<file path="src/rtl/instr_encoder_loader.sv">
// Packs symbolic MIPS op requests into 32-bit instruction words and streams
// them into instruction memory through a small FIFO and a registered write port.
package AluCtrlSig_pkg;
   localparam logic [5:0] LW_op   = 6'h23;
   localparam logic [5:0] SW_op   = 6'h2B;
   localparam logic [5:0] ADDI_op = 6'h08;
   localparam logic [5:0] BEQ_op  = 6'h04;
   localparam logic [5:0] BNE_op  = 6'h05;
   localparam logic [5:0] ADD_op  = 6'h00;
   localparam logic [5:0] J_op    = 6'h02;
endpackage

module instr_encoder_loader
   import AluCtrlSig_pkg::*;
#(
   parameter int ADDR_W     = 8,
   parameter int MEM_WORDS  = 256,
   parameter int FIFO_DEPTH = 4,
   parameter int BASE_ADDR  = 0
) (
   input  logic              clk,
   input  logic              rst_n,
   input  logic              start,
   input  logic              finish,
   input  logic              op_valid,
   output logic              op_ready,
   input  logic [2:0]        op_kind,
   input  logic [4:0]        rs,
   input  logic [4:0]        rt,
   input  logic [4:0]        rd,
   input  logic [15:0]       imm,
   input  logic [25:0]       target,
   output logic              imem_we,
   output logic [ADDR_W-1:0] imem_addr,
   output logic [31:0]       imem_wdata,
   input  logic              imem_stall,
   output logic              busy,
   output logic              load_done,
   output logic              illegal_op,
   output logic [ADDR_W:0]   words_written
);
   localparam int PW = $clog2(FIFO_DEPTH);
   localparam logic [5:0] ADD_FUNCT = 6'h20;
   localparam logic [ADDR_W:0] LIMIT = (ADDR_W+1)'(MEM_WORDS);
   localparam logic [ADDR_W-1:0] BASE = ADDR_W'(BASE_ADDR);

   typedef enum logic [1:0] {IDLE, LOAD, DRAIN, DONE} state_t;
   state_t state, state_nx;

   logic [31:0]   fifo_mem [FIFO_DEPTH];
   logic [PW:0]   wptr, rptr;
   logic [ADDR_W:0] reserved;
   logic [31:0]   enc_word;
   logic fifo_empty, fifo_full, accept, legal, push, pop, taken;

   // Extra pointer bit distinguishes full from empty when the indices match.
   assign fifo_empty = (wptr == rptr);
   assign fifo_full  = (wptr[PW] != rptr[PW]) && (wptr[PW-1:0] == rptr[PW-1:0]);
   assign op_ready   = (state == LOAD) && !fifo_full && (reserved < LIMIT);
   assign accept     = op_valid && op_ready;
   assign legal      = (op_kind != 3'd7);
   assign push       = accept && legal && !start;
   assign taken      = imem_we && !imem_stall;
   assign pop        = (!imem_we || taken) && !fifo_empty;
   assign busy       = (state == LOAD) || (state == DRAIN);
   assign load_done  = (state == DONE);

   always_comb begin
      enc_word = '0;
      case (op_kind)
         3'd0:    enc_word = {LW_op, rs, rt, imm};
         3'd1:    enc_word = {SW_op, rs, rt, imm};
         3'd2:    enc_word = {ADDI_op, rs, rt, imm};
         3'd3:    enc_word = {BEQ_op, rs, rt, imm};
         3'd4:    enc_word = {BNE_op, rs, rt, imm};
         3'd5:    enc_word = {ADD_op, rs, rt, rd, 5'd0, ADD_FUNCT};
         3'd6:    enc_word = {J_op, target};
         default: enc_word = '0;
      endcase
   end

   always_comb begin
      state_nx = state;
      if (start) state_nx = LOAD;
      else begin
         case (state)
            LOAD:    if (finish) state_nx = DRAIN;
            // Leave as the final write is taken so load_done rises right after it.
            DRAIN:   if (fifo_empty && (!imem_we || taken)) state_nx = DONE;
            default: state_nx = state;
         endcase
      end
   end

   always_ff @(posedge clk or negedge rst_n) begin
      if (!rst_n) begin
         state         <= IDLE;
         wptr          <= '0;
         rptr          <= '0;
         reserved      <= '0;
         illegal_op    <= 1'b0;
         imem_we       <= 1'b0;
         imem_addr     <= BASE;
         imem_wdata    <= '0;
         words_written <= '0;
      end else begin
         state <= state_nx;
         if (start) begin
            wptr          <= '0;
            rptr          <= '0;
            reserved      <= '0;
            illegal_op    <= 1'b0;
            imem_we       <= 1'b0;
            imem_addr     <= BASE;
            words_written <= '0;
         end else begin
            if (push) begin
               wptr     <= wptr + 1'b1;
               reserved <= reserved + 1'b1;
            end
            if (accept && !legal) illegal_op <= 1'b1;
            if (taken) begin
               imem_addr     <= imem_addr + 1'b1;
               words_written <= words_written + 1'b1;
            end
            if (pop) begin
               imem_wdata <= fifo_mem[rptr[PW-1:0]];
               imem_we    <= 1'b1;
               rptr       <= rptr + 1'b1;
            end else if (taken) begin
               imem_we <= 1'b0;
            end
         end
      end
   end

   always_ff @(posedge clk) begin
      if (push) fifo_mem[wptr[PW-1:0]] <= enc_word;
   end
endmodule
</file>
<file path="config.mk">
export PLATFORM = asap7
export DESIGN_NAME = instr_encoder_loader
export DESIGN_NICKNAME = d
export VERILOG_FILES = /design/src/rtl/instr_encoder_loader.sv
export SDC_FILE = /design/constraint.sdc
export NUM_CORES = 1
export LEC_CHECK = 0
export BUFFER_PORTS_ARGS = -buffer_cell BUFx2_ASAP7_75t_R
export CORE_ASPECT_RATIO = 1.5
export CORE_UTILIZATION = 50
export CORNER = WC
export CTS_CLUSTER_DIAMETER = 20
export DETAILED_ROUTE_END_ITERATION = 12
export GPL_TIMING_DRIVEN = 0
export PLACE_DENSITY = 0.74
export SKIP_CTS_REPAIR_TIMING = 1
export SYNTH_ARGS = -nofsm -noshare
export SYNTH_HDL_FRONTEND = slang
export SYNTH_SLANG_ARGS = --single-unit
</file>
<file path="constraint.sdc">
# times in ps, capacitances in fF
create_clock -name clk -period 415 [get_ports clk]
set_input_delay 0 -clock clk [delete_from_list [all_inputs] [get_ports clk]]
set_output_delay 0 -clock clk [all_outputs]
set_load 1 [all_outputs]
</file>
==> results.py, run 1 <==
metrics = {
    "yosys": {
        "synth_largest_area_cell": "DFFHQNx1",
        "synth_common_cells": "INVx1, OA21x2, DFFHQNx1",
        "synth_cells": 1108,
        "synth_ff_type": "DFFHQNx1",
        "synth_top_cell_area_share": 0.2320,
        "synth_area_um2": 155.8,
        "yosysUniqueCellTypes": 39,
        "yosysSeqAreaShare": 0.3950,
        "yosys_warnings": 1,
        "synth_most_common_cell": "INVx1",
        "async_flop_share": 0.3508,
        "synth.area.top_cells": "DFFHQNx1, DFFASRHQNx1, AO31x2",
        "synth_area_per_cell_um2": 0.1406,
        "ys_seq_elements": 191,
    },
    "clock_network": {
        "cts_tree": "done",
        "cts_made_buffers": 17,
        "insertion_delay_ps": 118,
        "cts.root.buffer_cell": "BUFx8",
        "cts_num_sinks": 191,
        "clock_path_buffers": 2,
        "clk_pin_slew_worst_paths_ps": 22,
        "htreeDepth": 4,
    },
    "status": {
        "status": "finished with violations",
        "violations": "negative setup slack",
    },
    "floorplanning": {
        "die_w_um": 16.41,
        "dieHeight_um": 23.62,
        "io_pins": 120,
        "die_area_um2": 387.7,
        "core-area_um2": 306.4,
        "num_rows": 79,
        "initial_core_util": 0.5086,
    },
    "routing": {
        "wl_um": 3961,
        "wire_per_inst_um": 2.421,
        "drc": 0,
        "first_pass_iters": 4,
        "drtIter0Drc": 210,
        "ant_nets": 0,
        "viasPerCell": 7.446,
        "via_count": 12180,
    },
    "final_layout": {
        "syn_to_final_growth_pct": 25.54,
        "n_fill_cell": 1518,
        "n_antenna_cell": 0,
        "drive_gt1_frac": 0.5230,
        "nets": 1531,
    },
    "timing": {
        "timing.fmax_mhz": 2231,
        "tns_ps": -3459,
        "fin_skew_ps": 9.507,
        "min_period_ps": 448.3,
        "drv_slew": 0,
        "setup_viol": 152,
        "fin_ws_ps": -33.29,
        "fin_crit_sh": 1.080,
        "rsz0062_at_grt": "yes",
        "final-hold-violation-count": 0,
        "slew_headroom": 0.5147,
        "tightest_slew_ps": 155.3,
    },
    "min_path": {
        "hp-class": "in -> reg",
        "hold_depth": 5,
    },
    "global_route": {
        "grt.total_usage": 0.1160,
        "grt_max_degree": 30,
        "grt-ovfl-total": 0,
        "grt_pass1_vias": 10410,
        "grt_pass1_wl_um": 5600,
    },
    "critical_path": {
        "cp.arrival_ps": 530,
        "crit_fanout": 9,
        "worst_r2r_path_depth": 7,
        "cp-end-kind": "flip-flop",
        "crit_path_start_kind": "flip-flop",
        "required_ps": 496,
        "path_class": "reg -> reg",
    },
    "power": {
        "finalPower_mw": 2.244,
        "p_leak_nw": 2296,
        "ir_drop_uv": 4951,
        "p_per_area_nw_per_um2": 11470,
    },
    "run": {
        "maxCapViolCount": 0,
    },
    "placed_design": {
        "detailed_place_hpwl_um": 2753,
        "portBuffers": 115,
        "place.gp.congestion": 0.5987,
    },
}
## worst max-delay path, stage by stage (launching register included)
cell and delay, ps:
DFFASRHQNx1 89, BUFx6f 33, XNOR2x2 63, AO32x1 53, BUFx6f 36, NOR2x2 47, BUFx6f 48, OA21x2 34
## kinds of logic (layout without fill, tap and decap cells)
group,Yosys count,after routing,synth area share
AO/OA/AOI/OAI,374,374,0.3376
XOR/XNOR,13,13,0.01338
buffers and inverters,297,601,0.1101
flip-flops,191,191,0.3950
other,2,68,0.0005614
AND/OR/NAND/NOR,231,231,0.1433
## metal layers
| layer | routed length [µm] | track usage |
|---|---|---|
| M7 | 0 | 0 |
| M6 | 0 | 0 |
| M5 | 117 | 0.03104 |
| M4 | 378 | 0.03214 |
| M3 | 2110 | 0.2525 |
| M2 | 1354 | 0.2472 |
## placed cells by master, fill, tap and decap left out, drive strengths merged
master / instances
INV: 194
OA31: 4
OA21: 145
AO21: 11
AO22: 5
AND3: 22
OR2: 8
OR5: 19
OA211: 63
AO221: 3
AO222: 5
NAND3: 2
NAND2: 74
AND4: 15
TIEHI: 67
XOR2: 3
AO32: 24
AND5: 10
OR4: 47
OR3: 11
AO31: 90
AND2: 15
BUF: 407
TIELO: 1
OAI21: 10
AOI21: 13
DFFHQN: 124
XNOR2: 10
NOR2: 8
DFFASRHQN: 67
AOI211: 1
## final cells by class
class / count / area, µm² / share of cell area
Timing Repair Buffer: 272 / 21.24 / 0.1086
Tap cell: 158 / 4.607 / 0.02355
Buffer: 108 / 11.84 / 0.06052
Sequential cell: 191 / 61.56 / 0.3147
Clock inverter: 5 / 0.4228 / 0.002161
Inverter: 189 / 8.296 / 0.04241
Clock buffer: 27 / 7.450 / 0.03808
Tie cell: 68 / 2.974 / 0.01520
Multi-Input combinational cell: 618 / 77.24 / 0.3948
## report_power, final
part / leakage [nW] / internal (mW) / switching [mW]
Combinational: 1610 / 0.559 / 0.450
Sequential: 517 / 0.677 / 0.0790
Clock: 167 / 0.303 / 0.174
Total: 2300 / 1.54 / 0.704
## sequential cells by signal, indices dropped and copies added (netlist names)
register / flops
imem_wdata: 31
fifo_mem: 124
wptr: 3
words_written: 9
illegal_op: 1
imem_addr: 8
state: 2
rptr: 3
imem_we: 1
reserved: 9
## per-stage QoR
step	hold slack, ps	setup WS, ps	util	instance area (µm²)	cells
after floorplan	-28.25	-5.788	-	159.3	1174
after global placement	50.61	-86.38	0.5623	172.3	1447
after detailed placement	16.57	-85.96	0.5643	172.9	1449
after CTS	-111.7	-140.4	0.5900	180.8	1481
after global routing	1.641	-39.59	0.6385	195.6	1636
final	2.448	-33.29	0.6385	195.6	1636
## path summary, 6_finish.rpt
path	start	end	slack [ps]
worst max-delay path	wptr[1]	imem_wdata[0]	-33
worst min-delay path	imem_stall	imem_addr[4]	2
worst max register to register	wptr[1]	imem_wdata[0]	-33
worst min register to register	fifo_mem[3][29]	fifo_mem[3][29]	79
max in group asynchronous	rst_n	imem_wdata[22]	228
min in group asynchronous	rst_n	imem_wdata[3]	17
Power figures use the tool's default switching activity.
==> run 2, diff against run 1 <==
- HOLD_SLACK_MARGIN: default -> 12.0
- SKIP_CTS_REPAIR_TIMING: 1 -> default
==> run 2 against run 1 <==
The flow still finishes with violations (negative setup slack); global-route usage rose by 0.87 points; cell count rose by 1.2%; critical path depth fell by 1; final area rose by 0.96%; sequential power barely moved; first-iteration DRC count rose by 16%; hold slack improved by 12 ps; non-clock buffer count rose by 19; flip-flop and latch count did not move; power rose by 0.59%; critical path type unchanged.
==> results.py, run 2 (synthesis results as in run 1) <==
metrics = {
    "power": {
        "share_seq_of_total_power": 0.335,
        "p_leak_nw": 2321,
        "swShare": 0.3131,
        "p_int_mw": 1.549,
        "ir_drop_uv": 4928,
        "pwr-share-comb": 0.454,
        "finalPower_mw": 2.258,
        "p_sw_mw": 0.7068,
        "p_per_area_nw_per_um2": 11430,
        "pwr-share-clk": 0.212,
    },
    "floorplanning": {
        "num_rows": 79,
        "core-area_um2": 306.4,
        "io_pins": 120,
        "die_area_um2": 387.7,
        "dieHeight_um": 23.62,
        "initial_core_util": 0.5086,
        "die_w_um": 16.41,
    },
    "clock_network": {
        "insertion_delay_ps": 117,
        "clock_path_buffers": 2,
        "cts_tree": "done",
        "cts_made_buffers": 17,
        "htreeDepth": 4,
        "cts_num_sinks": 191,
        "clk_pin_slew_worst_paths_ps": 21,
        "cts.root.buffer_cell": "BUFx8",
    },
    "placed_design": {
        "dp_slack_ps": -85.96,
        "placed_area_um2": 172.9,
        "portBuffers": 115,
        "place.gp.congestion": 0.5987,
        "detailed_place_hpwl_um": 2753,
        "dp.cells": 1449,
    },
    "final_layout": {
        "layout_commonest_cell": "BUFx2",
        "syn_to_final_growth_pct": 26.75,
        "drive_gt1_frac": 0.5297,
        "n_antenna_cell": 0,
        "final_area_um2": 197.5,
        "final_util": 0.6447,
        "nets": 1550,
        "n_fill_cell": 1498,
        "final_cell_mix": "BUFx2, INVx1, OA21x2",
        "largest_reg_flops": 124,
        "finalNonFillerCells": 1655,
    },
    "timing": {
        "slew_headroom": 0.5116,
        "drv_slew": 0,
        "min_period_ps": 435.4,
        "setup_viol": 105,
        "timing.fmax_mhz": 2297,
        "tightest_slew_ps": 156.3,
        "holdWs_ps": 14.59,
        "fin_crit_sh": 1.049,
        "rsz0062_at_grt": "yes",
        "fin_ws_ps": -20.37,
        "final-hold-violation-count": 0,
        "tns_ps": -1413,
        "fin_skew_ps": 9.130,
    },
    "critical_path": {
        "crit_path_start_kind": "flip-flop",
        "path_class": "reg -> reg",
        "cp-end-kind": "flip-flop",
        "r2r_slack_ps": -20,
        "worst_r2r_path_depth": 6,
        "r2r_end": "reserved[3]",
        "required_ps": 496,
        "cp.arrival_ps": 516,
        "r2r_start": "rptr[2]",
        "crit_fanout": 10,
    },
    "min_path": {
        "holdPathEnd": "fifo_mem[0][18]",
        "hold_depth": 5,
        "hp-start": "target[18]",
        "hp-class": "in -> reg",
    },
    "routing": {
        "drc": 0,
        "via_count": 12280,
        "drtIter0Drc": 244,
        "viasPerCell": 7.418,
        "first_pass_iters": 4,
        "ant_nets": 0,
        "wire_per_inst_um": 2.442,
        "wl_um": 4042,
    },
    "global_route": {
        "grt_pass1_wl_um": 6025,
        "grt.total_usage": 0.1248,
        "grt_max_degree": 30,
        "grt-ovfl-total": 0,
        "grt_pass1_vias": 11200,
    },
    "run": {
        "maxCapViolCount": 0,
    },
    "status": {
        "status": "finished with violations",
        "violations": "negative setup slack",
    },
}
==> run 2: changes by cell type in the layout (fill, tap and decap cells not counted), sizes merged <==
| cell | previous run | this run |
|---|---|---|
| BUF | 407 | 426 |
==> run 2: final cells by class <==
class	count	area [µm²]	share of cell area
inverters	189	8.296	0.04200
tie cells	68	2.974	0.01506
well taps	158	4.607	0.02333
flip-flops and latches	191	61.56	0.3117
repair buffers	295	23.07	0.1168
clock inverters	5	0.4228	0.002141
clock buffers	27	7.450	0.03772
plain buffers	104	11.62	0.05883
multi-input cells	618	77.52	0.3925
==> run 2: routing by layer <==
layer  wire [µm]  global-route usage  vias to the layer above
M7             0                   0                        -
M5           106             0.03083                        0
M4           375             0.02988                      103
M2          1391              0.2649                     6785
M1             -                   -                     4571
M3          2169              0.2776                      817
M6             0                   0                        0
==> run 2: power groups by stage <==
stage / registers [mW] / logic [mW] / clock network [mW]
5_1_grt: 0.764 / 1.06 / 0.492
3_5_place_dp: 0.772 / 0.934 / 0
3_3_place_gp: 0.771 / 0.925 / 0
6_report: 0.756 / 1.02 / 0.478
2_1_floorplan: 0.760 / 0.779 / 0
4_1_cts: 0.756 / 1.00 / 0.479
==> run 2: what timing repair did <==
item                                   in CTS  in global routing
endpoints found under the hold margin     205                  0
gates cloned                                5                  5
gates resized for setup                    81                 43
setup buffers                              19                 17
setup endpoints to repair                 172                165
hold buffers                              132                  0
pin swaps                                   7                 12
==> run 2: worst max-delay path, stage by stage (launching register included) <==
cell and delay, ps:
DFFASRHQNx1 110, XOR2x2 70, AND3x2 58, BUFx6f 39, OA31x2 53, AO32x1 41
BUFx2 26
==> run 2: worst max-delay path by stage <==
stage                            endpoint  cells past startpoint  slack, ps     from
after floorplan           fifo_mem[2][17]                      6         -6  rptr[0]
after global placement     fifo_mem[1][1]                      6        -86  rptr[0]
after detailed placement  fifo_mem[0][16]                      6        -86  rptr[0]
after CTS                   imem_wdata[2]                      7        -25  wptr[1]
after global routing        imem_wdata[2]                      6        -35  wptr[1]
final                         reserved[3]                      6        -20  rptr[2]
==> run 3, diff against run 2 <==
- PLACE_DENSITY: 0.74 -> 0.69
- clock period: 415 -> 441 ps (I/O delays scaled with it)
==> run 3 against run 2 <==
The run now ends clean; critical path depth down 1; maximum frequency decreased by 0.45%; clock skew rose by 0.60 ps; die area is the same; flip-flop and latch count stayed put; via count down 1.6%; critical path type unchanged; final area is 2.5% lower; sequential share of layout area rose by 0.79 points; cell count fell by 1.1%; core utilization decreased by 1.6 points; clock power shrank 16%; first-iteration DRC count down 1.6%.
==> results.py, run 3 (synthesis results as in run 1) <==
metrics = {
    "run": {
        "maxCapViolCount": 0,
    },
    "power": {
        "p_sw_mw": 0.6647,
        "finalPower_mw": 2.056,
        "swShare": 0.3232,
        "ir_drop_uv": 4649,
        "p_per_area_nw_per_um2": 10670,
        "p_int_mw": 1.390,
        "share_seq_of_total_power": 0.346,
        "pwr-share-comb": 0.458,
        "p_leak_nw": 2179,
        "pwr-share-clk": 0.196,
    },
    "final_layout": {
        "final_area_um2": 192.7,
        "finalNonFillerCells": 1636,
        "layout_commonest_cell": "BUFx2",
        "nets": 1531,
        "n_antenna_cell": 0,
        "final_cell_mix": "BUFx2, INVx1, OA21x2",
        "final_util": 0.6288,
        "syn_to_final_growth_pct": 23.63,
        "drive_gt1_frac": 0.5189,
        "largest_reg_flops": 124,
    },
    "placed_design": {
        "place.gp.congestion": 0.5895,
        "placed_area_um2": 172.6,
        "dp_slack_ps": -102.4,
        "detailed_place_hpwl_um": 2795,
        "dp.cells": 1450,
        "portBuffers": 115,
    },
    "floorplanning": {
        "num_rows": 79,
        "die_w_um": 16.41,
        "initial_core_util": 0.5086,
        "io_pins": 120,
        "core-area_um2": 306.4,
        "dieHeight_um": 23.62,
        "die_area_um2": 387.7,
    },
    "clock_network": {
        "cts_num_sinks": 191,
        "cts_tree": "done",
        "cts_made_buffers": 17,
        "insertion_delay_ps": 117,
        "clock_path_buffers": 2,
        "cts.root.buffer_cell": "BUFx8",
        "htreeDepth": 4,
        "clk_pin_slew_worst_paths_ps": 23,
    },
    "timing": {
        "fin_skew_ps": 9.728,
        "rsz0062_at_grt": "yes",
        "slew_headroom": 0.3866,
        "min_period_ps": 437.3,
        "drv_slew": 0,
        "tightest_slew_ps": 196.3,
        "setup_viol": 0,
        "fin_crit_sh": 0.9917,
        "final-hold-violation-count": 0,
        "fin_ws_ps": 3.661,
        "timing.fmax_mhz": 2287,
    },
    "critical_path": {
        "crit_slowest_cell": "OR5x2",
        "r2r_start": "rptr[0]",
        "crit_path_start_kind": "flip-flop",
        "path_cells": "XNOR2x2, AND3x2, OR5x2, BUFx4f, OA21x2",
        "worst_r2r_path_depth": 5,
        "endpoint": "fifo_mem[1][13]",
        "path_class": "reg -> reg",
        "max_stage_delay_ps": 117,
        "cp.arrival_ps": 544,
        "critPathLaunch": "rptr[0]",
        "crit_fanout": 5,
        "r2r_end": "fifo_mem[1][13]",
        "required_ps": 548,
        "r2r_slack_ps": 4,
        "cp-end-kind": "flip-flop",
    },
    "min_path": {
        "hp-class": "in -> async",
    },
    "global_route": {
        "grt_pass1_vias": 11210,
        "grt_pass1_wl_um": 6042,
        "grt-ovfl-total": 0,
        "grt_max_degree": 29,
        "grt.total_usage": 0.1252,
    },
    "status": {
        "status": "complete, no violations",
    },
    "routing": {
        "wire_per_inst_um": 2.435,
        "drtIter0Drc": 240,
        "first_pass_iters": 4,
        "wl_um": 3983,
        "viasPerCell": 7.383,
        "drc": 0,
        "ant_nets": 0,
        "via_count": 12080,
    },
}
-- run 3: repair_timing --
item	4_1_cts	5_1_grt
endpoints found under the hold margin	206	3
setup buffers	21	2
pin swaps	5	3
setup endpoints to repair	172	137
gates resized for setup	52	11
gates cloned	3	0
hold buffers	129	2
-- run 3: worst max-delay path: cells and delay by family (launching register included) --
family	cells	cell delay, ps
and+or+nand+nor	2	162
buffers and inverters	1	51
xor gates and xnor gates	1	75
AOI/OAI and AO/OA	1	38
DFF	1	95
-- run 3: power groups by stage --
stage	clock network (mW)	registers, mW	logic [mW]
floorplan	0	0.715	0.724
global placement	0	0.725	0.864
detailed placement	0	0.726	0.872
CTS	0.405	0.712	0.937
global route	0.420	0.719	0.981
finish	0.403	0.711	0.942
-- run 3: routing by layer --
| layer | track usage | wire length [µm] | up-vias |
|---|---|---|---|
| M7 | 0 | 0 | - |
| M6 | 0 | 0 | 0 |
| M5 | 0.03238 | 98 | 0 |
| M4 | 0.02824 | 340 | 92 |
| M3 | 0.2769 | 2138 | 715 |
| M2 | 0.2684 | 1405 | 6738 |
| M1 | - | - | 4533 |
-- run 3: area by class of cell --
class	count	area, µm²
repair buffers	274	21.07
plain buffers	106	10.10
well taps	158	4.607
clock buffers	21	5.905
tie cells	68	2.974
inverters	189	8.281
flip-flops and latches	191	61.56
fillers	1618	113.7
multi-input cells	618	77.17
clock inverters	11	0.9914
-- run 3: worst min-delay path by stage --
stage               cells after the start         endpoint  startpoint  slack (ps)
floorplan                               0       illegal_op       rst_n         -28
global placement                        3         state[0]      finish          50
detailed placement                      2    imem_wdata[0]       rst_n          21
CTS                                     5  fifo_mem[0][18]  target[18]          12
global route                            5  fifo_mem[3][22]  target[22]          12
finish                                  5    imem_wdata[0]       rst_n          11
-- run 3: per-stage QoR --
stage / hold WS, ps / TNS, ps
after floorplan: -28.25 / 0
after global placement: 50.49 / -9166
after detailed placement: 21.04 / -9767
after CTS: 12.29 / 0
after global routing: 12.08 / -1.834
final: 10.54 / 0
